Note: the PDK is modified. The flow below ran on IHP SG13G2 with a modified .lib file, in which the cells' delays, pin capacitances and power were randomly rescaled. The results are therefore not those of the original IHP SG13G2. The other PDK files (.lef, .gds, wire RC) are unchanged.

===== config.mk =====
export PLATFORM = ihp-sg13g2
export DESIGN_NAME = carfield_domain_boot_seq
export DESIGN_NICKNAME = d
export VERILOG_FILES = /design/src/rtl/carfield_pkg.sv /design/src/rtl/carfield_boot_cnt.sv /design/src/rtl/carfield_domain_boot_seq.sv
export SDC_FILE = /design/constraint.sdc
export NUM_CORES = 1
export LEC_CHECK = 0
export BUFFER_PORTS_ARGS = -buffer_cell sg13g2_buf_2
export CAP_MARGIN = 20
export CORE_MARGIN = 20
export CORE_UTILIZATION = 57
export CTS_CLUSTER_SIZE = 5
export DETAILED_ROUTE_END_ITERATION = 8
export GPL_TIMING_DRIVEN = 0
export LIB_FILES = /design/modified/sg13g2_stdcell_typ_1p20V_25C.lib
export PLACE_DENSITY_LB_ADDON = 0.25
export SYNTH_ARGS = -nofsm -noshare
export SYNTH_HDL_FRONTEND = slang
export SYNTH_SLANG_ARGS = --single-unit

===== constraint.sdc =====
create_clock -name clk_i -period 5 [get_ports clk_i]
set_clock_uncertainty 0.1 [all_clocks]
set_input_delay 0.25 -clock clk_i [delete_from_list [all_inputs] [get_ports clk_i]]
set_output_delay 0.25 -clock clk_i [all_outputs]
set_load 0.02 [all_outputs]

===== src/rtl/carfield_pkg.sv =====
// Shared types and constants for the Carfield domain boot sequencer.
package carfield_pkg;

  typedef enum logic [2:0] {
    BOOT_IDLE,
    BOOT_WAIT_SECD,
    BOOT_SELECT,
    BOOT_HOLD,
    BOOT_SETTLE,
    BOOT_WAIT_ACK,
    BOOT_DONE,
    BOOT_ERROR
  } carfield_boot_state_e;

  localparam int unsigned BootIdxSafed = 0;
  localparam int unsigned BootIdxPulp  = 1;
  localparam int unsigned BootIdxSpatz = 2;

  function automatic int unsigned max3(input int unsigned a, input int unsigned b,
                                       input int unsigned c);
    int unsigned m;
    m = (a > b) ? a : b;
    return (m > c) ? m : c;
  endfunction

endpackage


===== src/rtl/carfield_boot_cnt.sv =====
// Saturating up-counter shared by the hold, settle and timeout phases.
module carfield_boot_cnt #(
  parameter int unsigned Width = 4
) (
  input  logic             clk,
  input  logic             rst_n,
  input  logic             clr,
  input  logic             en,
  input  logic [Width-1:0] limit,
  output logic             hit
);

  localparam logic [Width:0] One = 1;

  logic [Width-1:0] cnt;

  always_ff @(posedge clk or negedge rst_n) begin
    if (!rst_n)                 cnt <= '0;
    else if (clr)               cnt <= '0;
    else if (en && cnt != '1)   cnt <= cnt + Width'(1);
  end

  // Fires on the edge that completes `limit` cycles since the last clear.
  assign hit = en && (({1'b0, cnt} + One) == {1'b0, limit});

endmodule


===== src/rtl/carfield_domain_boot_seq.sv =====
// Sequential reset/fetch-enable release of Carfield domains after security island init.
module carfield_domain_boot_seq
  import carfield_pkg::*;
#(
  parameter int unsigned NumDomains    = 3,
  parameter int unsigned RstHoldCycles = 4,
  parameter int unsigned SettleCycles  = 2,
  parameter int unsigned TimeoutCycles = 16
) (
  input  logic                              clk_i,
  input  logic                              rst_ni,
  input  logic                              start_i,
  input  logic                              secd_ready_i,
  input  logic [NumDomains-1:0]             domain_en_i,
  input  logic [NumDomains-1:0]             domain_ack_i,
  output logic [NumDomains-1:0]             domain_rst_no,
  output logic [NumDomains-1:0]             domain_fetch_en_o,
  output logic                              busy_o,
  output logic                              done_o,
  output logic                              error_o,
  output logic [$clog2(NumDomains+1)-1:0]   err_idx_o
);

  localparam int unsigned IdxW   = $clog2(NumDomains + 1);
  localparam int unsigned DomW   = (NumDomains > 1) ? $clog2(NumDomains) : 1;
  localparam int unsigned CntMax = max3(RstHoldCycles, SettleCycles, TimeoutCycles);
  localparam int unsigned CntW   = $clog2(CntMax + 1);

  carfield_boot_state_e  state_q, state_d;
  logic [IdxW-1:0]       idx_q, idx_d, err_idx_q, err_idx_d;
  logic [DomW-1:0]       sel;
  logic [NumDomains-1:0] rst_q, rst_d, fetch_q, fetch_d;
  logic [CntW-1:0]       limit;
  logic                  hit, tmo, clr, busy;

  assign sel = idx_q[DomW-1:0];
  assign tmo = (TimeoutCycles != 0) && hit;
  assign clr = (state_d != state_q);

  always_comb begin
    case (state_q)
      BOOT_HOLD:   limit = CntW'(RstHoldCycles);
      BOOT_SETTLE: limit = CntW'(SettleCycles);
      default:     limit = CntW'(TimeoutCycles);
    endcase
  end

  carfield_boot_cnt #(.Width(CntW)) u_cnt (
    .clk   (clk_i),
    .rst_n (rst_ni),
    .clr   (clr),
    .en    (busy),
    .limit (limit),
    .hit   (hit)
  );

  always_comb begin
    state_d   = state_q;
    idx_d     = idx_q;
    rst_d     = rst_q;
    fetch_d   = fetch_q;
    err_idx_d = err_idx_q;
    case (state_q)
      BOOT_IDLE, BOOT_DONE, BOOT_ERROR: begin
        if (start_i) begin
          state_d   = BOOT_WAIT_SECD;
          rst_d     = '0;
          fetch_d   = '0;
          idx_d     = '0;
          err_idx_d = '0;
        end
      end
      BOOT_WAIT_SECD: begin
        if (secd_ready_i) state_d = BOOT_SELECT;
        else if (tmo) begin
          state_d   = BOOT_ERROR;
          err_idx_d = IdxW'(NumDomains);
        end
      end
      BOOT_SELECT: begin
        if (idx_q == IdxW'(NumDomains)) state_d = BOOT_DONE;
        else if (!domain_en_i[sel])     idx_d   = idx_q + IdxW'(1);
        else                            state_d = BOOT_HOLD;
      end
      BOOT_HOLD: begin
        if (hit) begin
          rst_d[sel] = 1'b1;
          state_d    = BOOT_SETTLE;
        end
      end
      BOOT_SETTLE: begin
        if (hit) begin
          fetch_d[sel] = 1'b1;
          state_d      = BOOT_WAIT_ACK;
        end
      end
      BOOT_WAIT_ACK: begin
        // Ack is checked first so a coincident timeout still counts as success.
        if (domain_ack_i[sel]) begin
          idx_d   = idx_q + IdxW'(1);
          state_d = BOOT_SELECT;
        end else if (tmo) begin
          rst_d[sel]   = 1'b0;
          fetch_d[sel] = 1'b0;
          err_idx_d    = idx_q;
          state_d      = BOOT_ERROR;
        end
      end
      default: state_d = BOOT_IDLE;
    endcase
  end

  always_ff @(posedge clk_i or negedge rst_ni) begin
    if (!rst_ni) begin
      state_q   <= BOOT_IDLE;
      idx_q     <= '0;
      rst_q     <= '0;
      fetch_q   <= '0;
      err_idx_q <= '0;
    end else begin
      state_q   <= state_d;
      idx_q     <= idx_d;
      rst_q     <= rst_d;
      fetch_q   <= fetch_d;
      err_idx_q <= err_idx_d;
    end
  end

  assign busy = !(state_q inside {BOOT_IDLE, BOOT_DONE, BOOT_ERROR});

  assign domain_rst_no     = rst_q;
  assign domain_fetch_en_o = fetch_q;
  assign busy_o            = busy;
  assign done_o            = (state_q == BOOT_DONE);
  assign error_o           = (state_q == BOOT_ERROR);
  assign err_idx_o         = err_idx_q;

endmodule


===== ihp-sg13g2_excerpts/config.mk =====
# Excerpt of ihp-sg13g2/config.mk
# The design's config.mk overrides what is set with ?=.
export DONT_USE_CELLS += \
sg13g2_lgcp_1 \
sg13g2_sighold \
sg13g2_slgcp_1 \
sg13g2_dfrbp_2
export CORE_MARGIN ?= 17.5
export PLACE_DENSITY ?= 0.65
export MIN_ROUTING_LAYER    ?= Metal2
export MAX_ROUTING_LAYER    ?= Metal5

===== ihp-sg13g2_excerpts/tech.lef =====
# Excerpt of ihp-sg13g2/lef/sg13g2_tech.lef
LAYER Metal2
  TYPE ROUTING ;
  DIRECTION VERTICAL ;
  PITCH 0.48 ;
  WIDTH 0.20 ;
END Metal2
LAYER Metal3
  TYPE ROUTING ;
  DIRECTION HORIZONTAL ;
  PITCH 0.42 ;
  WIDTH 0.20 ;
END Metal3
LAYER Metal4
  TYPE ROUTING ;
  DIRECTION VERTICAL ;
  PITCH 0.48 ;
  WIDTH 0.20 ;
END Metal4
LAYER Metal5
  TYPE ROUTING ;
  DIRECTION HORIZONTAL ;
  PITCH 0.42 ;
  WIDTH 0.20 ;
END Metal5
# Excerpt of ihp-sg13g2/lef/sg13g2_stdcell.lef
SITE CoreSite
  CLASS CORE ;
  SIZE 0.48 BY 3.78 ;
END CoreSite

===== ihp-sg13g2_excerpts/setRC.tcl =====
# Excerpt of ihp-sg13g2/setRC.tcl
# Resistance in kohm and capacitance in pF, per um of wire. Final timing uses extracted values instead.
set_layer_rc -layer Metal2 -resistance 2.53519E-03 -capacitance 1.69121E-04
set_layer_rc -layer Metal3 -resistance 1.54329E-03 -capacitance 1.82832E-04
set_layer_rc -layer Metal4 -resistance 6.31424E-04 -capacitance 1.66454E-04
set_layer_rc -layer Metal5 -resistance 6.84051E-04 -capacitance 8.57431E-05
set_wire_rc -signal -resistance 2.07259E-03 -capacitance 1.73072E-04
set_wire_rc -clock -resistance 2.48603E-03 -capacitance 1.44812E-04

===== ihp-sg13g2_excerpts/modified/cells.lib =====
/* modified .lib (not the original values) */
/* An excerpt, not the whole library; the values are the modified ones that the flow read. Cells:
   for some kinds of gate, the type with the most instances after synthesis of the first run. It
   also covers part of the worst setup path after synthesis of the first run. Delay tables are given
   for some arcs of that path, cut to the rows and columns near its slews and loads. Where several
   tables fit an arc's edges, the slowest sets its delay; tables that set no delay on this path are
   left out. Further tables are examples, with their first few index points only. Other cells,
   attributes and tables are omitted. */
/* /design/modified/sg13g2_stdcell_typ_1p20V_25C.lib (modified) */
library (sg13g2_stdcell_typ_1p20V_25C) {
  delay_model : table_lookup;
  capacitive_load_unit (1,pf);
  leakage_power_unit : "1pW";
  time_unit : "1ns";
  voltage_unit : "1V";
  nom_voltage : 1.2;
  power_lut_template (POWER_7x7ds1) {
    variable_1 : input_transition_time;
    variable_2 : total_output_net_capacitance;
  }
  lu_table_template (TIMING_DELAY_7x7ds1) {
    variable_1 : input_net_transition;
    variable_2 : total_output_net_capacitance;
  }
  power_lut_template (passive_POWER_7x1ds1) {
    variable_1 : input_transition_time;
  }
  cell (sg13g2_a21oi_1) {
    area : 9.072;
    cell_leakage_power : 121.346;
    pin (Y) {
      direction : "output";
      function : "!((A1*A2)+B1)";
    }
    pin (A1) {
      direction : "input";
      capacitance : 0.00229058;
    }
    pin (A2) {
      direction : "input";
      capacitance : 0.00231761;
    }
    pin (B1) {
      direction : "input";
      capacitance : 0.0021875;
    }
  }
  cell (sg13g2_a22oi_1) {
    area : 10.8486;
    pin (Y) {
      direction : "output";
      function : "!((A1*A2)+(B1*B2))";
      timing () {
        related_pin : "A1";
        timing_sense : negative_unate;
        timing_type : combinational;
        when : "(A2 * B1)";
        cell_fall (TIMING_DELAY_7x7ds1) {
          index_1 ("0.0186, 0.0966, 0.174");
          index_2 ("0.001, 0.0234, 0.039");
          values ( \
            "0.0400399, 0.125703, 0.183466", \
            "0.0684776, 0.163538, 0.221675", \
            "0.08682, 0.197207, 0.258271" \
          );
        }
      }
    }
    pin (A1) {
      direction : "input";
      capacitance : 0.00235874;
    }
    pin (A2) {
      direction : "input";
      capacitance : 0.00235272;
    }
    pin (B1) {
      direction : "input";
      capacitance : 0.00230878;
    }
    pin (B2) {
      direction : "input";
      capacitance : 0.0022917;
    }
  }
  cell (sg13g2_and2_1) {
    area : 9.072;
    cell_leakage_power : 161.004;
    pin (X) {
      direction : "output";
      function : "(A*B)";
      timing () {
        related_pin : "A";
        timing_sense : positive_unate;
        timing_type : combinational;
        cell_rise (TIMING_DELAY_7x7ds1) {
          index_1 ("0.0186, 0.0966, 0.174");
          index_2 ("0.001, 0.0234, 0.039");
          values ( \
            "0.11138, 0.226938, 0.300359", \
            "0.165458, 0.282652, 0.355945", \
            "0.200946, 0.319528, 0.393201" \
          );
        }
      }
    }
    pin (A) {
      direction : "input";
      capacitance : 0.00200862;
    }
    pin (B) {
      direction : "input";
      capacitance : 0.00200353;
    }
  }
  cell (sg13g2_buf_1) {
    area : 7.2576;
    cell_leakage_power : 148.928;
    pin (X) {
      direction : "output";
      function : "A";
    }
    pin (A) {
      direction : "input";
      capacitance : 0.00221812;
    }
  }
  cell (sg13g2_buf_8) {
    area : 23.5872;
    pin (X) {
      direction : "output";
      function : "A";
      timing () {
        related_pin : "A";
        timing_sense : positive_unate;
        timing_type : combinational;
        cell_rise (TIMING_DELAY_7x7ds1) {
          index_1 ("0.0186, 0.0966");
          index_2 ("0.001, 0.1872");
          values ( \
            "0.0659271, 0.151879", \
            "0.110541, 0.19788" \
          );
        }
      }
    }
    pin (A) {
      direction : "input";
      capacitance : 0.00839446;
    }
  }
  cell (sg13g2_dfrbpq_1) {
    area : 48.9888;
    cell_leakage_power : 852.562;
    pin (Q) {
      direction : "output";
      function : "IQ";
      timing () {
        related_pin : "CLK";
        timing_sense : non_unate;
        timing_type : rising_edge;
        cell_rise (TIMING_DELAY_7x7ds1) {
          index_1 ("0.0186, 0.0966, 0.174");
          index_2 ("0.001, 0.0234");
          values ( \
            "0.193827, 0.274729", \
            "0.240415, 0.32203", \
            "0.272244, 0.35371" \
          );
        }
      }
    }
    pin (CLK) {
      direction : "input";
      capacitance : 0.00268659;
      internal_power () {
        rise_power (passive_POWER_7x1ds1) {
          index_1 ("0.0186, 0.0966");
          values ( \
            "0.0124829, 0.0120464" \
          );
        }
      }
    }
    pin (D) {
      direction : "input";
      capacitance : 0.00137703;
    }
    pin (RESET_B) {
      direction : "input";
      capacitance : 0.00493406;
    }
    ff (IQ,IQN) {
      clear : "RESET_B'";
      clocked_on : "CLK";
      next_state : "D";
    }
  }
  cell (sg13g2_inv_1) {
    area : 5.4432;
    cell_leakage_power : 78.124;
    pin (Y) {
      direction : "output";
      function : "!(A)";
      timing () {
        related_pin : "A";
        timing_sense : negative_unate;
        timing_type : combinational;
        cell_rise (TIMING_DELAY_7x7ds1) {
          index_1 ("0.0186, 0.0966, 0.174");
          index_2 ("0.001, 0.0234");
          values ( \
            "0.0308471, 0.127345", \
            "0.0597501, 0.191068", \
            "0.074189, 0.241545" \
          );
        }
      }
    }
    pin (A) {
      direction : "input";
      capacitance : 0.00235131;
    }
  }
  cell (sg13g2_mux2_1) {
    area : 18.144;
    cell_leakage_power : 480.361;
    pin (X) {
      direction : "output";
      function : "(!S*A0)+(S*A1)";
      timing () {
        related_pin : "S";
        timing_sense : negative_unate;
        timing_type : combinational;
        when : "(A0 * !A1)";
        cell_rise (TIMING_DELAY_7x7ds1) {
          index_1 ("0.0966, 0.174");
          index_2 ("0.001, 0.0234");
          values ( \
            "0.14142, 0.207299", \
            "0.161094, 0.226948" \
          );
        }
      }
    }
    pin (A0) {
      direction : "input";
      capacitance : 0.00261372;
    }
    pin (A1) {
      direction : "input";
      capacitance : 0.00271153;
    }
    pin (S) {
      direction : "input";
      capacitance : 0.00474729;
    }
  }
  cell (sg13g2_nand2_1) {
    area : 7.2576;
    cell_leakage_power : 76.3709;
    pin (Y) {
      direction : "output";
      function : "!(A*B)";
      internal_power () {
        related_pin : "B";
        rise_power (POWER_7x7ds1) {
          index_1 ("0.0186, 0.0966");
          index_2 ("0.001, 0.0234");
          values ( \
            "0.00326086, 0.00350749", \
            "0.00300584, 0.00327993" \
          );
        }
      }
    }
    pin (A) {
      direction : "input";
      capacitance : 0.00288593;
    }
    pin (B) {
      direction : "input";
      capacitance : 0.00297812;
    }
  }
  cell (sg13g2_nand3b_1) {
    area : 12.7008;
    pin (Y) {
      direction : "output";
      function : "!(!A_N*B*C)";
      timing () {
        related_pin : "C";
        timing_sense : negative_unate;
        timing_type : combinational;
        cell_fall (TIMING_DELAY_7x7ds1) {
          index_1 ("0.0186, 0.0966, 0.174");
          index_2 ("0.001, 0.0234, 0.039");
          values ( \
            "0.0783051, 0.255204, 0.376384", \
            "0.110788, 0.295036, 0.416866", \
            "0.132509, 0.328936, 0.452352" \
          );
        }
      }
    }
    pin (A_N) {
      direction : "input";
      capacitance : 0.00222256;
    }
    pin (B) {
      direction : "input";
      capacitance : 0.00297309;
    }
    pin (C) {
      direction : "input";
      capacitance : 0.00298984;
    }
  }
  cell (sg13g2_nor2b_1) {
    area : 9.072;
    cell_leakage_power : 227.952;
    pin (Y) {
      direction : "output";
      function : "!(A+!B_N)";
    }
    pin (A) {
      direction : "input";
      capacitance : 0.00266037;
    }
    pin (B_N) {
      direction : "input";
      capacitance : 0.002062;
    }
  }
  cell (sg13g2_nor3_2) {
    area : 16.3296;
    pin (Y) {
      direction : "output";
      function : "!(A+B+C)";
      timing () {
        related_pin : "A";
        timing_sense : negative_unate;
        timing_type : combinational;
        cell_fall (TIMING_DELAY_7x7ds1) {
          index_1 ("0.0966, 0.174, 0.3294");
          index_2 ("0.001, 0.0468");
          values ( \
            "0.0781266, 0.177015", \
            "0.102611, 0.227588", \
            "0.136335, 0.304758" \
          );
        }
      }
    }
    pin (A) {
      direction : "input";
      capacitance : 0.00524132;
    }
    pin (B) {
      direction : "input";
      capacitance : 0.00523414;
    }
    pin (C) {
      direction : "input";
      capacitance : 0.00507038;
    }
  }
  cell (sg13g2_o21ai_1) {
    area : 9.072;
    cell_leakage_power : 132.972;
    pin (Y) {
      direction : "output";
      function : "!((A1+A2)*B1)";
      timing () {
        related_pin : "A1";
        timing_sense : negative_unate;
        timing_type : combinational;
        cell_rise (TIMING_DELAY_7x7ds1) {
          index_1 ("0.0186, 0.0966");
          index_2 ("0.001, 0.0234");
          values ( \
            "0.0828835, 0.277297", \
            "0.118232, 0.31748" \
          );
        }
      }
      internal_power () {
        related_pin : "B1";
        rise_power (POWER_7x7ds1) {
          index_1 ("0.0186, 0.0966");
          index_2 ("0.001, 0.0234, 0.039");
          values ( \
            "0.00188149, 0.00245205, 0.00244358", \
            "0.0017111, 0.00218983, 0.00223313" \
          );
        }
      }
    }
    pin (A1) {
      direction : "input";
      capacitance : 0.00316926;
    }
    pin (A2) {
      direction : "input";
      capacitance : 0.00314016;
    }
    pin (B1) {
      direction : "input";
      capacitance : 0.00301705;
    }
  }
  cell (sg13g2_or2_2) {
    area : 10.8864;
    pin (X) {
      direction : "output";
      function : "(A+B)";
      timing () {
        related_pin : "A";
        timing_sense : positive_unate;
        timing_type : combinational;
        cell_fall (TIMING_DELAY_7x7ds1) {
          index_1 ("0.0186, 0.0966");
          index_2 ("0.001, 0.0468");
          values ( \
            "0.166385, 0.274645", \
            "0.20869, 0.31767" \
          );
        }
      }
    }
    pin (A) {
      direction : "input";
      capacitance : 0.00184207;
    }
    pin (B) {
      direction : "input";
      capacitance : 0.00171272;
    }
  }
  cell (sg13g2_or3_1) {
    area : 12.7008;
    cell_leakage_power : 176.788;
    pin (X) {
      direction : "output";
      function : "(A+B+C)";
    }
    pin (A) {
      direction : "input";
      capacitance : 0.00194567;
    }
    pin (B) {
      direction : "input";
      capacitance : 0.00189572;
    }
    pin (C) {
      direction : "input";
      capacitance : 0.00180231;
    }
  }
  cell (sg13g2_xnor2_1) {
    area : 14.5152;
    cell_leakage_power : 296.046;
    pin (Y) {
      direction : "output";
      function : "!(A^B)";
      timing () {
        related_pin : "A";
        timing_sense : non_unate;
        timing_type : combinational;
        cell_rise (TIMING_DELAY_7x7ds1) {
          index_1 ("0.0186, 0.0966");
          index_2 ("0.001, 0.0234");
          values ( \
            "0.0549401, 0.188279", \
            "0.0827572, 0.220769" \
          );
        }
      }
    }
    pin (A) {
      direction : "input";
      capacitance : 0.00545314;
    }
    pin (B) {
      direction : "input";
      capacitance : 0.00493566;
    }
  }
}

Results with the modified .lib:
After elaboration in Yosys (flattened, before gate mapping)
Index checks and enable logic that the tools add are counted.
{"block": "op_classes", "n_addsub": 3, "magnitude_cmp": 2, "eq_ne": 21, "mux": 37, "n_bitwise": 5, "reduce_logical": 16}
{"cell": "two-way mux 3 bit", "count": 15}
{"cell": "!= test 2 bit (second input constant)", "count": 10}
{"cell": "case mux 3 bit (3 select lines)", "count": 2}
{"cell": "case mux 3 bit (6 select lines)", "count": 1}
{"cell": "two-way mux 2 bit", "count": 8}
{"cell": "AND reduction 5 bit", "count": 3}
{"cell": "nonzero test 3 bit", "count": 5}
{"cell": "== test 3 bit (second input constant)", "count": 4}
{"cell": "case mux 2 bit (3 select lines)", "count": 2}
{"cell": "two-way mux 5 bit", "count": 2}
{"cell": "case mux 5 bit (2 select lines)", "count": 1}
{"cell": "adder 5 x 1 -> 6 bit (second input constant)", "count": 1}
{"cell": "bitwise AND 3 bit", "count": 2}
{"cell": "== test 3 x 2 -> 1 bit (second input constant)", "count": 2}
{"cell": "== test 6 x 5 -> 1 bit", "count": 1}
{"cell": "bitwise OR 3 bit", "count": 2}
{"cell": "AND reduction 6 bit", "count": 1}
{"cell": "adder 5 x 1 -> 5 bit (second input constant)", "count": 1}
{"cell": "!= test 5 bit (second input constant)", "count": 1}
{"cell": "binary-select mux 1 bit (select 2 bit)", "count": 2}
{"cell": "== test 3 x 1 -> 1 bit (second input constant)", "count": 1}
{"cell": "logical AND 1 bit", "count": 3}
{"cell": "zero test 3 bit", "count": 1}
{"cell": "< comparator 2 x 3 -> 1 bit (second input constant)", "count": 1}
{"cell": "10 further kinds", "count": 12}
{"block": "word_totals", "register_bits": 18, "input_bits": 10, "output_inout_bits": 11, "wordCells": 90}

Logic depth before layout (Yosys ltp)
Gate-level depths: netlist of the first run.
{"block": "logic_depth", "ltp_word": 9, "mapped_depth": 8, "mapped_depth_nobuf": 6}

Hierarchy
A second synthesis of the first run with hierarchy kept.
{"block": "unflattened", "hier_cells": 165, "hier_area_um2": 2407.5}
{"mod": "carfield_domain_boot_seq", "n_inst": 1, "cells_each": 126, "area_each_um2": 1801.5, "seq_area_each_um2": 636.9}
{"mod": "carfield_boot_cnt", "n_inst": 1, "cells_each": 39, "area_each_um2": 606.0, "seq_area_each_um2": 244.9}

Worst setup path after synthesis of the first run
No wires, ideal clock.
{"block": "synth_path", "path_kind": "reg2reg", "startpoint": "register state_q[1]", "endpoint": "register u_cnt.cnt[1]", "setup_ns": 0.174, "arrival_ns": 1.328, "t_required_ns": 4.726, "setup_slack_ns": 3.398, "stages_incl_launch_ff": 8, "n_path_buf": 1, "period_less_slack_ns": 1.602, "cell_sequence": "dfrbpq_1 buf_8 nand3b_1 mux2_1 a22oi_1 or2_2 o21ai_1 nor3_2"}
{"block": "synth_between", "elab_chain_cells": 9, "word_cells_on_any_way": 27, "cone_classes": "eq/ne (9); mux (11); reduce/logical (7)"}
{"element": "start: declaration", "line": "carfield_domain_boot_seq.sv:29", "rtl": "carfield_boot_state_e state_q, state_d;"}
{"element": "start signal: assignment", "line": "carfield_domain_boot_seq.sv:121", "rtl": "state_q <= state_d;"}
{"element": "== test 3 bit (tied with other cells)", "line": "carfield_domain_boot_seq.sv:41, carfield_domain_boot_seq.sv:63"}
{"element": "case mux 5 bit (2 select lines) / nonzero test 3 bit (equally long branches)", "line": "carfield_domain_boot_seq.sv:41, carfield_domain_boot_seq.sv:129"}
{"element": "== test 6 x 5 -> 1 bit / zero test 1 bit (equally long branches)", "line": "carfield_boot_cnt.sv:24, carfield_domain_boot_seq.sv:129"}
{"element": "logical AND 1 bit", "line": "carfield_boot_cnt.sv:24", "rtl": "assign hit = en && (({1'b0, cnt} + One) == {1'b0, limit});"}
{"element": "two-way mux 3 bit", "line": "carfield_domain_boot_seq.sv:75, carfield_domain_boot_seq.sv:102"}
{"element": "two-way mux 3 bit (on tied branches)", "line": "carfield_domain_boot_seq.sv:99, carfield_domain_boot_seq.sv:74"}
{"element": "case mux 3 bit (6 select lines)", "line": "carfield_domain_boot_seq.sv:63", "rtl": "case (state_q)"}
{"element": "!= test 3 bit", "line": "carfield_domain_boot_seq.sv:38", "rtl": "assign clr = (state_d != state_q);"}
{"element": "two-way mux 5 bit / nonzero test 2 bit (equally long branches)"}
{"element": "end signal: assignment", "line": "carfield_boot_cnt.sv:20", "rtl": "else if (en && cnt != '1) cnt <= cnt + Width'(1);"}
{"element": "end: declaration", "line": "carfield_boot_cnt.sv:15", "rtl": "logic [Width-1:0] cnt;"}
Parallel ways exist; a longest one is shown, timed or not.
A chain may end at the register's enable or synchronous reset.

Worst setup path in the final report of the first run
Ends and elaborated chain as after synthesis.

Cells and area after synthesis of the first run, for the excerpt's cell types
{"lib_cell": "o21ai_1", "count": 24, "total_area_um2": 217.7}
{"lib_cell": "nand2_1", "count": 20, "total_area_um2": 145.2}
{"lib_cell": "dfrbpq_1", "count": 18, "total_area_um2": 881.8}
{"lib_cell": "nor2b_1", "count": 12, "total_area_um2": 108.9}
{"lib_cell": "a21oi_1", "count": 11, "total_area_um2": 99.8}
{"lib_cell": "and2_1", "count": 11, "total_area_um2": 99.8}
{"lib_cell": "inv_1", "count": 10, "total_area_um2": 54.4}
{"lib_cell": "a22oi_1", "count": 9, "total_area_um2": 97.6}
{"lib_cell": "mux2_1", "count": 5, "total_area_um2": 90.7}
{"lib_cell": "buf_1", "count": 4, "total_area_um2": 29.0}
{"lib_cell": "buf_8", "count": 3, "total_area_um2": 70.8}
{"lib_cell": "nor3_2", "count": 2, "total_area_um2": 32.7}
{"lib_cell": "or3_1", "count": 2, "total_area_um2": 25.4}
{"lib_cell": "xnor2_1", "count": 1, "total_area_um2": 14.5}
{"lib_cell": "nand3b_1", "count": 1, "total_area_um2": 12.7}
{"lib_cell": "or2_2", "count": 1, "total_area_um2": 10.9}
{"lib_cell": "other types (14)", "count": 41, "total_area_um2": 401.0}
{"lib_cell": "total", "count": 175, "total_area_um2": 2392.9}

Cell delays on the worst setup path before layout of the first run
No wires, ideal clock.
{"block": "synth_launch", "path_kind": "reg2reg", "launch_clock_arrival_ns": 0.0000}
{"lib_cell": "dfrbpq_1", "arc": "CLK to Q", "edges": "rise to rise", "input_transition_ns": 0.0000, "load_cap_pF": 0.0085, "arc_delay_ns": 0.2099}
{"lib_cell": "buf_8", "arc": "A to X", "edges": "rise to rise", "input_transition_ns": 0.0571, "load_cap_pF": 0.0228, "arc_delay_ns": 0.0981}
{"lib_cell": "nand3b_1", "arc": "C to Y", "edges": "rise to fall", "input_transition_ns": 0.0314, "load_cap_pF": 0.0120, "arc_delay_ns": 0.1711}
{"lib_cell": "mux2_1", "arc": "S to X", "edges": "fall to rise", "input_transition_ns": 0.1656, "load_cap_pF": 0.0023, "arc_delay_ns": 0.1629}
{"lib_cell": "a22oi_1", "arc": "A1 to Y", "edges": "rise to fall", "input_transition_ns": 0.0292, "load_cap_pF": 0.0119, "arc_delay_ns": 0.0862}
{"lib_cell": "or2_2", "arc": "A to X", "edges": "fall to fall", "input_transition_ns": 0.0911, "load_cap_pF": 0.0091, "arc_delay_ns": 0.2250}
{"lib_cell": "o21ai_1", "arc": "A1 to Y", "edges": "fall to rise", "input_transition_ns": 0.0587, "load_cap_pF": 0.0181, "arc_delay_ns": 0.2516}
{"lib_cell": "nor3_2", "arc": "A to Y", "edges": "rise to fall", "input_transition_ns": 0.2638, "load_cap_pF": 0.0014, "arc_delay_ns": 0.1234}
{"block": "synth_path_end", "arrival_ns": 1.3282, "t_required_ns": 4.7264, "setup_slack_ns": 3.3982}

Results with the modified .lib:
==> summary.txt, run 1 <==
Global routing
  • First-pass GRT wire length: 8049 µm
  • Largest net degree at the start of global routing: 9
  • GR Overflow Total: 0
  • GRT Resource Usage Total: 0.06619
  • Vias in the first global route: around 1300
  • Initial antenna violation count: 0

Synthesis
  • Synth top area cells: dfrbpq_1 37%, o21ai_1 9.1%, nand2_1 6.1%
  • Ys Warns: 1
  • Most used DFF post-synth: dfrbpq_1
  • Post-Syn Area: 2393 µm²
  • Synth top area share: 0.3685
  • Gate Count Post-Synth: 175
  • Syn avg cell area: 13.68 µm²
  • Syn_nets: 185
  • Synthesized flop and latch total: 18
  • Synth unique cells: 30
  • Post-synth top area cell: dfrbpq_1
  • Sequential area share after synthesis: 0.3685

Timing
  • Fin. max-slew vios: 0
  • Fmax: 0.4751 GHz
  • Min Hold Slack: 166.6 ps
  • Final setup fails: 0
  • Setup TNS: 0 ps
  • Worst-margin pin slew: between 500 and 600 ps
  • Relative slew slack: 0.7981
  • Final Critical Period: 2105 ps
  • Hold Fails Final Rpt: 0
  • Final cycle utilization of the critical path: 0.4210
  • Max-fanout violation count: 0
  • RSZ-0062 raised after global routing: false

Power and ir drop
  • Switch Pwr: approximately 0.00024 W
  • Peak VDD IR: approximately 3.8 mV
  • Switch share: 0.3082
  • Combinational fraction of design power: 0.516
  • Power Density: about 290 nW/µm²
  • Share of power burned in registers: 0.405
  • Internal Power: 0.0005331 W
  • Leak Pwr: 105.7 nW
  • Clock power frac: 0.079

Routing
  • Via-per-instance ratio: 6.346
  • WL Metal3: around 2200 µm
  • Wire per inst: 22.97 µm
  • First drt pass iteration count: 4
  • Post-DRT Antenna Nets: 0
  • DRT Metal2 WL: between 2000 and 2500 µm
  • DRT iter0 DRCs: 83
  • WL Metal4: 219 µm
  • Vias: about 1300
  • DRT Wirelength: a little under 5000 µm
  • DRC viols: 0

Critical path
  • Crit-path cells: buf_8 > buf_1 > nand3b_1 > mux2_1 > a22oi_1 > or2_2 > o21ai_1 > nor3_2
  • CP Launch Type: register
  • Crit Path Class: reg -> reg
  • Critical path's slowest cell: o21ai_1
  • CP arrival: roughly 2100 ps
  • Critical path's largest stage delay: roughly 360 ps
  • CP max FO: 8
  • Crit. End Element: register
  • WP data required: 4960 ps

Clocking
  • Skew-Pair Late Insertion Delay: 230 ps
  • Hold Buf Count CTS: 0
  • CTS Sinks: 18
  • CTS tree: done
  • Num CTS Buffers: 5
  • Root buffer cell: buf_2
  • Max H-tree Level: 2
  • Postcts setup bufs: 0
  • Reg clk slew, reported paths: 70 ps
  • CTS Buffer Depth: 2
  • PostCTS Resize Cnt: 0

Floorplan
  • Starting density of the core: 0.6152
  • Die X: 104.8 µm
  • I/O pin count: 21
  • FP Rows: 16
  • Tapcell count: 0
  • Core footprint: 3890 µm²
  • Die area: 10980 µm²
  • DIE HEIGHT: 104.8 µm

Outcome
  • Outcome: complete, no violations

Placement
  • Dpl hpwl: 3867 µm
  • I/O Buffers: 20
  • Final Wtd Congestion: between 0.5 and 0.6
  • Placed instance count: 204

Layout
  • Area delta synth->final: 12.96%
  • Commonest non-fill, non-tap cell in the layout: buf_2
  • Fillers: 200
  • Antenna diodes: 0
  • Most frequent cells in the layout: 29 x buf_2, 24 x o21ai_1, 20 x nand2_1
  • Ratio of cells with drive above 1 in the final layout: 0.1848
  • Layout Nets: 221
  • Post-route insts no fill: 211

Run
  • Max cap viols: 0

Min path
  • Worst hold-check path type: in -> async
## metrics by stage
stage | util | cell area [µm²] | worst slack (ps) | total power (W)
detailed placement | 0.6786 | 2640 | 2950 | 0.0007082
floorplan | - | 2393 | 3398 | 0.0006186
global placement | 0.6618 | 2575 | 3156 | 0.0006853
CTS | 0.6950 | 2703 | 2921 | 0.0007687
global route | 0.6950 | 2703 | 2775 | 0.0008159
finish | 0.6950 | 2703 | 2895 | 0.0007708
## power by group through the flow
stage | Sequential, W | Combinational [W] | Clock, W
2_1_floorplan | 0.000322 | 0.000297 | 0
3_3_place_gp | 0.000315 | 0.000370 | 0
3_5_place_dp | 0.000317 | 0.000391 | 0
4_1_cts | 0.000312 | 0.000394 | 0.0000621
5_1_grt | 0.000316 | 0.000432 | 0.0000678
6_report | 0.000312 | 0.000397 | 0.0000610
## synth_stat cells (3+ instances only)
cell      number
o21ai_1       24
nand2_1       20
dfrbpq_1      18
nor2b_1       12
a21oi_1       11
and2_1        11
nor2_1        11
inv_1         10
a22oi_1        9
nand3_1        6
a21o_1         5
mux2_1         5
nor3_1         5
buf_1          4
buf_8          3
nand2b_1       3
## worst max-delay path, delay by kind of cell, from the launching register on
family          cells  cell delay [ps]
compound gates      2              460
buf+inv             2              260
flops               1              260
mux                 1              180
simple gates        3              680
## registers in the layout, indices dropped and copies added, names as in the netlist
name               cells
domain_fetch_en_o      3
domain_rst_no          3
err_idx_o              2
idx_q                  2
state_q                3
u_cnt.cnt              5
## cell families (layout without fill, tap and decap cells)
family | count (synthesis) | after routing | synth area share
AND/OR/NAND/NOR | 81 | 81 | 0.3033
AO/OA/AOI/OAI | 50 | 50 | 0.2061
buffers and inverters | 20 | 56 | 0.07810
flip-flops | 18 | 18 | 0.3685
multiplexers | 5 | 5 | 0.03791
XOR/XNOR | 1 | 1 | 0.006066
## worst paths after layout
check                                               from                      endpoint  slack, ps  cells past startpoint
worst min register to register  err_idx_o[0]$_DFFE_PN0P_      err_idx_o[0]$_DFFE_PN0P_        250                      2
worst max register to register      state_q[1]$_DFF_PN0_      u_cnt.cnt[1]$_DFFE_PN0P_       2900                      8
worst max-delay path                state_q[1]$_DFF_PN0_      u_cnt.cnt[1]$_DFFE_PN0P_       2900                      8
worst min-delay path                              rst_ni  domain_rst_no[1]$_DFFE_PN0P_        170                      1
min in group clk_i              err_idx_o[0]$_DFFE_PN0P_      err_idx_o[0]$_DFFE_PN0P_        250                      2
max in group asynchronous                         rst_ni      err_idx_o[1]$_DFFE_PN0P_       3910                      3
## area by class of cell
| cell class | count | area [µm²] | share of cell area |
|---|---|---|---|
| Clock buffer | 7 | 63.50 | 0.02349 |
| Sequential cell | 18 | 881.8 | 0.3262 |
| Multi-Input combinational cell | 137 | 1325 | 0.4899 |
| Buffer | 10 | 132.5 | 0.04899 |
| Inverter | 10 | 54.43 | 0.02013 |
| Timing Repair Buffer | 29 | 246.8 | 0.09127 |
## metal layers
metal | vias up | GRT usage | part of all wire
Metal1 | 686 | - | -
Metal2 | 612 | 0.1676 | 0.51
Metal3 | 41 | 0.1054 | 0.45
Metal4 | 0 | 0 | 0.045
Metal5 | - | 0 | 0
Power figures use the tool's default switching activity.
==> inputs of run 2 (changes only) <==
--- a/config.mk
+++ b/config.mk
@@ -5,10 +5,11 @@
 export SDC_FILE = /design/constraint.sdc
 export NUM_CORES = 1
 export LEC_CHECK = 0
+export ABC_AREA = 1
 export BUFFER_PORTS_ARGS = -buffer_cell sg13g2_buf_2
 export CAP_MARGIN = 20
 export CORE_MARGIN = 20
-export CORE_UTILIZATION = 57
+export CORE_UTILIZATION = 52
 export CTS_CLUSTER_SIZE = 5
 export DETAILED_ROUTE_END_ITERATION = 8
 export GPL_TIMING_DRIVEN = 0
==> constraint.sdc (replaced) <==
create_clock -name clk_i -period 1.8 [get_ports clk_i]
set_clock_uncertainty 0.1 [all_clocks]
set_input_delay 0.09 -clock clk_i [delete_from_list [all_inputs] [get_ports clk_i]]
set_output_delay 0.09 -clock clk_i [all_outputs]
set_load 0.02 [all_outputs]
Results with the modified .lib:
==> summary.txt, run 2 <==
Outcome
  • Outcome: finished with violations
  • Failing checks: negative setup slack

Power and ir drop
  • Leak Pwr: approximately 100 nW
  • Share of power burned in registers: 0.364
  • Switch Pwr: 0.0009088 W
  • Peak VDD IR: 8.654 mV
  • Clock power frac: 0.067
  • Combinational fraction of design power: 0.569
  • Switch share: 0.3505
  • Power Density: between 800 and 900 nW/µm²
  • Total Power: approximately 0.0026 W
  • Internal Power: 0.001684 W

Critical path
  • Crit Path Class: reg -> reg
  • Buf+Inv Stages, Crit Path: 5
  • Depth of the most critical reg-to-reg path: 16
  • CP Launch Type: register
  • Crit-path cells: buf_8 > inv_8 > nand3_1 > buf_2 > nand2_2 > nand2_2 > a21oi_2 > nand2_2 > a21oi_2 > buf_1 > nand2_2 > a21oi_2 > nand2_2 > xnor2_1 > buf_8 > nor3_2
  • CP arrival: 1970 ps
  • WP data required: 1760 ps
  • Cell mode on critical path: nand2_2
  • Critical R2R Launch: state_q[2]$_DFF_PN0_
  • Internal reg-to-reg setup slack: -210 ps
  • End of the worst register-to-register path: u_cnt.cnt[1]$_DFFE_PN0P_
  • Crit. End Element: register
  • Critical path's slowest cell: dfrbpq_2
  • CP max FO: 6
  • Top delay family on crit path: simple AND/OR/NAND/NOR gates
  • Critical path's largest stage delay: around 260 ps

Synthesis
  • Largest family of logic cells by synthesized area: simple AND/OR/NAND/NOR gates
  • Simple-Gate Fraction of Synth Area: 0.2351
  • Post-Syn Area: 2284 µm²
  • Xor and xnor area share after synthesis: 0.03813
  • Post-synth top area cell: dfrbpq_1
  • Synth top area cells: dfrbpq_1 39%, a21oi_1 10%, inv_1 7.9%
  • Gate Count Post-Synth: 172
  • Synth unique cells: 28
  • Syn avg cell area: 13.28 µm²
  • Mux cell area share after synthesis: 0.007944
  • Synthesized flop and latch total: 18
  • Cell with the most instances after synthesis: inv_1
  • Syn_nets: 182
  • Most used DFF post-synth: dfrbpq_1
  • Synth top area share: 0.3861
  • Sequential area share after synthesis: 0.3861
  • Synth top cells by count: 33 x inv_1, 26 x a21oi_1, 18 x dfrbpq_1
  • Post-synthesis compound-gate area fraction: 0.2072
  • Ys Warns: 1

Routing
  • DRT Wirelength: 5314 µm
  • Post-DRT Antenna Nets: 0
  • First drt pass iteration count: 4
  • DRC viols: 0
  • Via-per-instance ratio: slightly above 6
  • Vias: approximately 1400
  • DRT iter0 DRCs: 132
  • Wire per inst: ~22 µm

Placement
  • I/O Buffers: 20
  • Final Wtd Congestion: just under 0.5
  • Placed instance count: 196
  • Dpl hpwl: ~3500 µm

Layout
  • Register with the most flip-flops: u_cnt.cnt
  • Final Core Density: 0.7518
  • Ratio of cells with drive above 1 in the final layout: 0.3950
  • Most frequent cells in the layout: 32 x buf_2, 32 x buf_1, 27 x inv_1
  • Post-route insts no fill: 238
  • Layout Nets: 248
  • Max FFs per register: 5
  • Area delta synth->final: 30.90%
  • Fillers: 172
  • Antenna diodes: 0

Clocking
  • Num CTS Buffers: 5
  • CTS Buffer Depth: 2
  • CTS Sinks: 18
  • CTS tree: done
  • Max H-tree Level: 2
  • Reg clk slew, reported paths: 70 ps
  • Root buffer cell: buf_2
  • Skew-Pair Late Insertion Delay: around 240 ps

Global routing
  • Metal4 usage in global routing: 0.001757
  • Vias in the first global route: 1354
  • GR Overflow Total: 0
  • Metal3 Use GR: 0.1030
  • Initial antenna violation count: 0
  • GRT Max-Usage Layer: Metal2
  • GR Util Metal2: 0.1709
  • Largest net degree at the start of global routing: 9
  • First-pass GRT wire length: 8150 µm
  • GRT Resource Usage Total: 0.06671

Timing
  • Fin. max-slew vios: 0
  • RSZ-0062 raised after global routing: true
  • Final worst slack: -211.3 ps
  • Final Critical Period: 2011 ps
  • Final setup fails: 13
  • Hold Fails Final Rpt: 0
  • Worst-margin pin slew: 342.1 ps
  • Setup TNS: -2420 ps
  • Relative slew slack: 0.8635
  • Final cycle utilization of the critical path: 1.117
  • Fmax: approximately 0.50 GHz
  • Min Hold Slack: around 18 ps
  • Max-fanout violation count: 0

Run
  • Max cap viols: 0

Floorplan
  • DIE HEIGHT: 106.3 µm
  • FP Rows: 16
  • Tapcell count: 0
  • Die area: 11300 µm²
  • Core footprint: 3977 µm²
  • I/O pin count: 21
  • Starting density of the core: 0.5744
  • Die X: 106.3 µm

Min path
  • Worst hold-check path type: in -> async
[run 2: routing by layer]
metal	vias up	wire [µm]
Metal2	663	2647
Metal1	706	-
Metal3	72	2274
Metal4	2	381
Metal5	-	11
[run 2: kinds of logic after synthesis]
family / Yosys count
and+or+nand+nor: 61
AOI/OAI and AO/OA: 47
buffers and inverters: 39
DFF: 18
xor gates and xnor gates: 6
muxes: 1
[run 2: worst max path at each step]
stage	startpoint	to	cells past startpoint	slack (ps)
after floorplan	state_q[2]$_DFF_PN0_	domain_fetch_en_o[2]$_DFFE_PN0P_	10	50
after global placement	state_q[2]$_DFF_PN0_	domain_fetch_en_o[2]$_DFFE_PN0P_	10	-300
after detailed placement	state_q[0]$_DFF_PN0_	domain_rst_no[2]$_DFFE_PN0P_	14	-570
after CTS	state_q[2]$_DFF_PN0_	err_idx_o[1]$_DFFE_PN0P_	14	-100
after global routing	u_cnt.cnt[3]$_DFFE_PN0P_	u_cnt.cnt[1]$_DFFE_PN0P_	13	-320
final	state_q[2]$_DFF_PN0_	u_cnt.cnt[1]$_DFFE_PN0P_	16	-210
[run 2: timing repair]
item	in CTS	in global routing
setup endpoints to repair	18	14
setup buffers	32	8
hold buffers	0	0
gates resized for setup	36	13
gates cloned	0	0
pin swaps	16	9
[run 2: final cells by class]
type,instances,area [µm²],share of cell area
clock buffer,7,63.50,0.02124
inverter,38,252.2,0.08434
multi-input combinational,115,1248,0.4175
sequential,18,896.3,0.2998
timing repair buffer,60,529.8,0.1772
[run 2: stage by stage]
| step | worst slack [ps] | cell area, µm² |
|---|---|---|
| final | -211.3 | 2990 |
| after global routing | -324.3 | 2990 |
| after CTS | -99.84 | 2889 |
| after detailed placement | -574.5 | 2495 |
| after global placement | -298.9 | 2466 |
| after floorplan | 46.25 | 2284 |
[run 2: power groups by stage]
stage               Combinational [W]  Sequential [W]  Clock, W
detailed placement            0.00112        0.000938         0
CTS                           0.00130        0.000940  0.000176
finish                        0.00148        0.000944  0.000173
floorplan                    0.000805        0.000979         0
global placement              0.00108        0.000945         0
global route                  0.00160        0.000955  0.000194
==> inputs of run 3 (changes only) <==
--- a/config.mk
+++ b/config.mk
@@ -5,7 +5,6 @@
 export SDC_FILE = /design/constraint.sdc
 export NUM_CORES = 1
 export LEC_CHECK = 0
-export ABC_AREA = 1
 export BUFFER_PORTS_ARGS = -buffer_cell sg13g2_buf_2
 export CAP_MARGIN = 20
 export CORE_MARGIN = 20
Results with the modified .lib:
==> summary.txt, run 3 (same netlist as run 1, synthesis figures left out) <==
Power and ir drop
  • Switch Pwr: ~0.0007 W
  • Combinational fraction of design power: 0.549
  • Leak Pwr: 125.2 nW
  • Share of power burned in registers: 0.378
  • Total Power: 0.002331 W
  • Internal Power: 0.001628 W
  • Peak VDD IR: 9.802 mV
  • Clock power frac: 0.072
  • Power Density: ~800 nW/µm²
  • Switch share: 0.3014

Min path
  • Worst hold-check path type: in -> async

Global routing
  • GRT Resource Usage Total: 0.06387
  • First-pass GRT wire length: slightly above 8000 µm
  • Vias in the first global route: about 1400
  • GR Overflow Total: 0
  • Largest net degree at the start of global routing: 9
  • Initial antenna violation count: 0

Clocking
  • CTS tree: done
  • CTS Buffer Depth: 2
  • Num CTS Buffers: 5
  • Root buffer cell: buf_2
  • Max H-tree Level: 2
  • CTS Sinks: 18
  • Skew-Pair Late Insertion Delay: ~230 ps
  • Reg clk slew, reported paths: around 80 ps

Placement
  • I/O Buffers: 20
  • Post-DP Area: ~2600 µm²
  • Dpl hpwl: 3823 µm
  • Worst slack at placement: -240.6 ps
  • Final Wtd Congestion: 0.5125

Critical path
  • CP Launch Type: register
  • End of the worst register-to-register path: state_q[0]$_DFF_PN0_
  • WP data required: 1800 ps
  • Crit Path Class: reg -> reg
  • Depth of the most critical reg-to-reg path: 7
  • CP max FO: 4
  • CP arrival: 1740 ps
  • Crit. End Element: register
  • Critical R2R Launch: state_q[2]$_DFF_PN0_
  • Internal reg-to-reg setup slack: 60 ps

Floorplan
  • FP Rows: 17
  • Starting density of the core: 0.5503
  • DIE HEIGHT: 107.8 µm
  • Die area: 11630 µm²
  • Core footprint: around 4300 µm²
  • Tapcell count: 0
  • I/O pin count: 21
  • Die X: 107.8 µm

Timing
  • Fmax: 0.5749 GHz
  • Final cycle utilization of the critical path: 0.9663
  • Final setup fails: 0
  • Hold Fails Final Rpt: 0
  • Max-fanout violation count: 0
  • Final Critical Period: 1739 ps
  • Fin. max-slew vios: 0
  • Final worst slack: 60.57 ps
  • Worst-margin pin slew: 351.2 ps
  • Relative slew slack: 0.8599

Routing
  • DRT iter0 DRCs: between 90 and 100
  • First drt pass iteration count: 4
  • DRC viols: 0
  • Post-DRT Antenna Nets: 0
  • Vias: 1418
  • Wire per inst: 23.09 µm
  • Via-per-instance ratio: 6.359
  • DRT Wirelength: 5148 µm

Layout
  • Max FFs per register: 5
  • Ratio of cells with drive above 1 in the final layout: 0.2511
  • Register with the most flip-flops: u_cnt.cnt
  • Most frequent cells in the layout: 29 x buf_2, 24 x o21ai_1, 20 x nand2_1
  • Layout Nets: around 230
  • Final Cell Area: 2914 µm²
  • Antenna diodes: 0
  • Fillers: 228
  • Area delta synth->final: 21.76%
  • Final Core Density: 0.6700
  • Commonest non-fill, non-tap cell in the layout: buf_2

Outcome
  • Outcome: complete, no violations

Run
  • Max cap viols: 0
==> run 3: cell count changes in the layout (fill, tap and decap cells not counted), moves of 7 or more <==
cell	before	now
a21oi_2	10	0
o21ai_1	8	24
inv_2	8	0
inv_1	27	10
nor2b_1	1	10
nand2_2	10	0
a21oi_1	21	11
nor2_2	9	2
and2_1	1	11
buf_1	32	19
nand2_1	8	20
==> run 3: power groups by stage <==
stage / combinational [W] / clock, W / sequential (W)
floorplan: 0.000825 / 0 / 0.000893
global placement: 0.00103 / 0 / 0.000879
detailed placement: 0.00108 / 0 / 0.000879
global route: 0.00138 / 0.000192 / 0.000893
finish: 0.00128 / 0.000169 / 0.000882
CTS: 0.00117 / 0.000175 / 0.000868
==> run 3: worst max path at each step <==
stage,start,endpoint,slack [ps],cells after the start
finish,state_q[2]$_DFF_PN0_,state_q[0]$_DFF_PN0_,60,7
global route,u_cnt.cnt[4]$_DFFE_PN0P_,state_q[0]$_DFF_PN0_,-30,7
CTS,state_q[1]$_DFF_PN0_,state_q[0]$_DFF_PN0_,9,8
detailed placement,state_q[1]$_DFF_PN0_,u_cnt.cnt[1]$_DFFE_PN0P_,-240,10
global placement,state_q[1]$_DFF_PN0_,u_cnt.cnt[1]$_DFFE_PN0P_,-30,7
floorplan,state_q[1]$_DFF_PN0_,u_cnt.cnt[1]$_DFFE_PN0P_,200,7
==> run 3: worst max-delay path, stage by stage, from the launching register on <==
cell and delay [ps]:
dfrbpq_2 270, buf_1 90, nand3b_1 210, mux2_1 160, a22oi_1 150, nor2_2 130
and2_2 200, or4_1 290
==> run 3: per-stage QoR <==
stage / cells / TNS [ps] / hold WS [ps]
floorplan: 175 / 0 / 110.3
CTS: 217 / 0 / 95.58
global placement: 195 / -67.21 / 238.1
detailed placement: 205 / -2253 / 253.2
finish: 223 / 0 / 116.4
global route: 223 / -67.45 / 88.95
==> run 3: routing by layer <==
| metal | wire length, µm | up-vias | track usage |
|---|---|---|---|
| Metal5 | 21 | - | 0 |
| Metal4 | 233 | 2 | 0 |
| Metal3 | 2183 | 42 | 0.09974 |
| Metal2 | 2710 | 663 | 0.1636 |
| Metal1 | - | 711 | - |
==> run 3: layout make-up <==
cell class | instances | area (µm²) | share of cell area
repair buffers | 42 | 417.3 | 0.1432
plain buffers | 9 | 137.9 | 0.04732
clock buffers | 7 | 63.50 | 0.02179
multi-input cells | 137 | 1350 | 0.4633
inverters | 10 | 54.43 | 0.01868
flip-flops and latches | 18 | 890.9 | 0.3057
==> run 3: timing repair <==
| item | 4_1_cts | 5_1_grt |
|---|---|---|
| endpoints found under the setup margin | 15 | 16 |
| pin swaps | 7 | 12 |
| resized for setup | 11 | 17 |
| cloned | 0 | 0 |
| setup buffers | 5 | 7 |
| hold buffers | 0 | 0 |
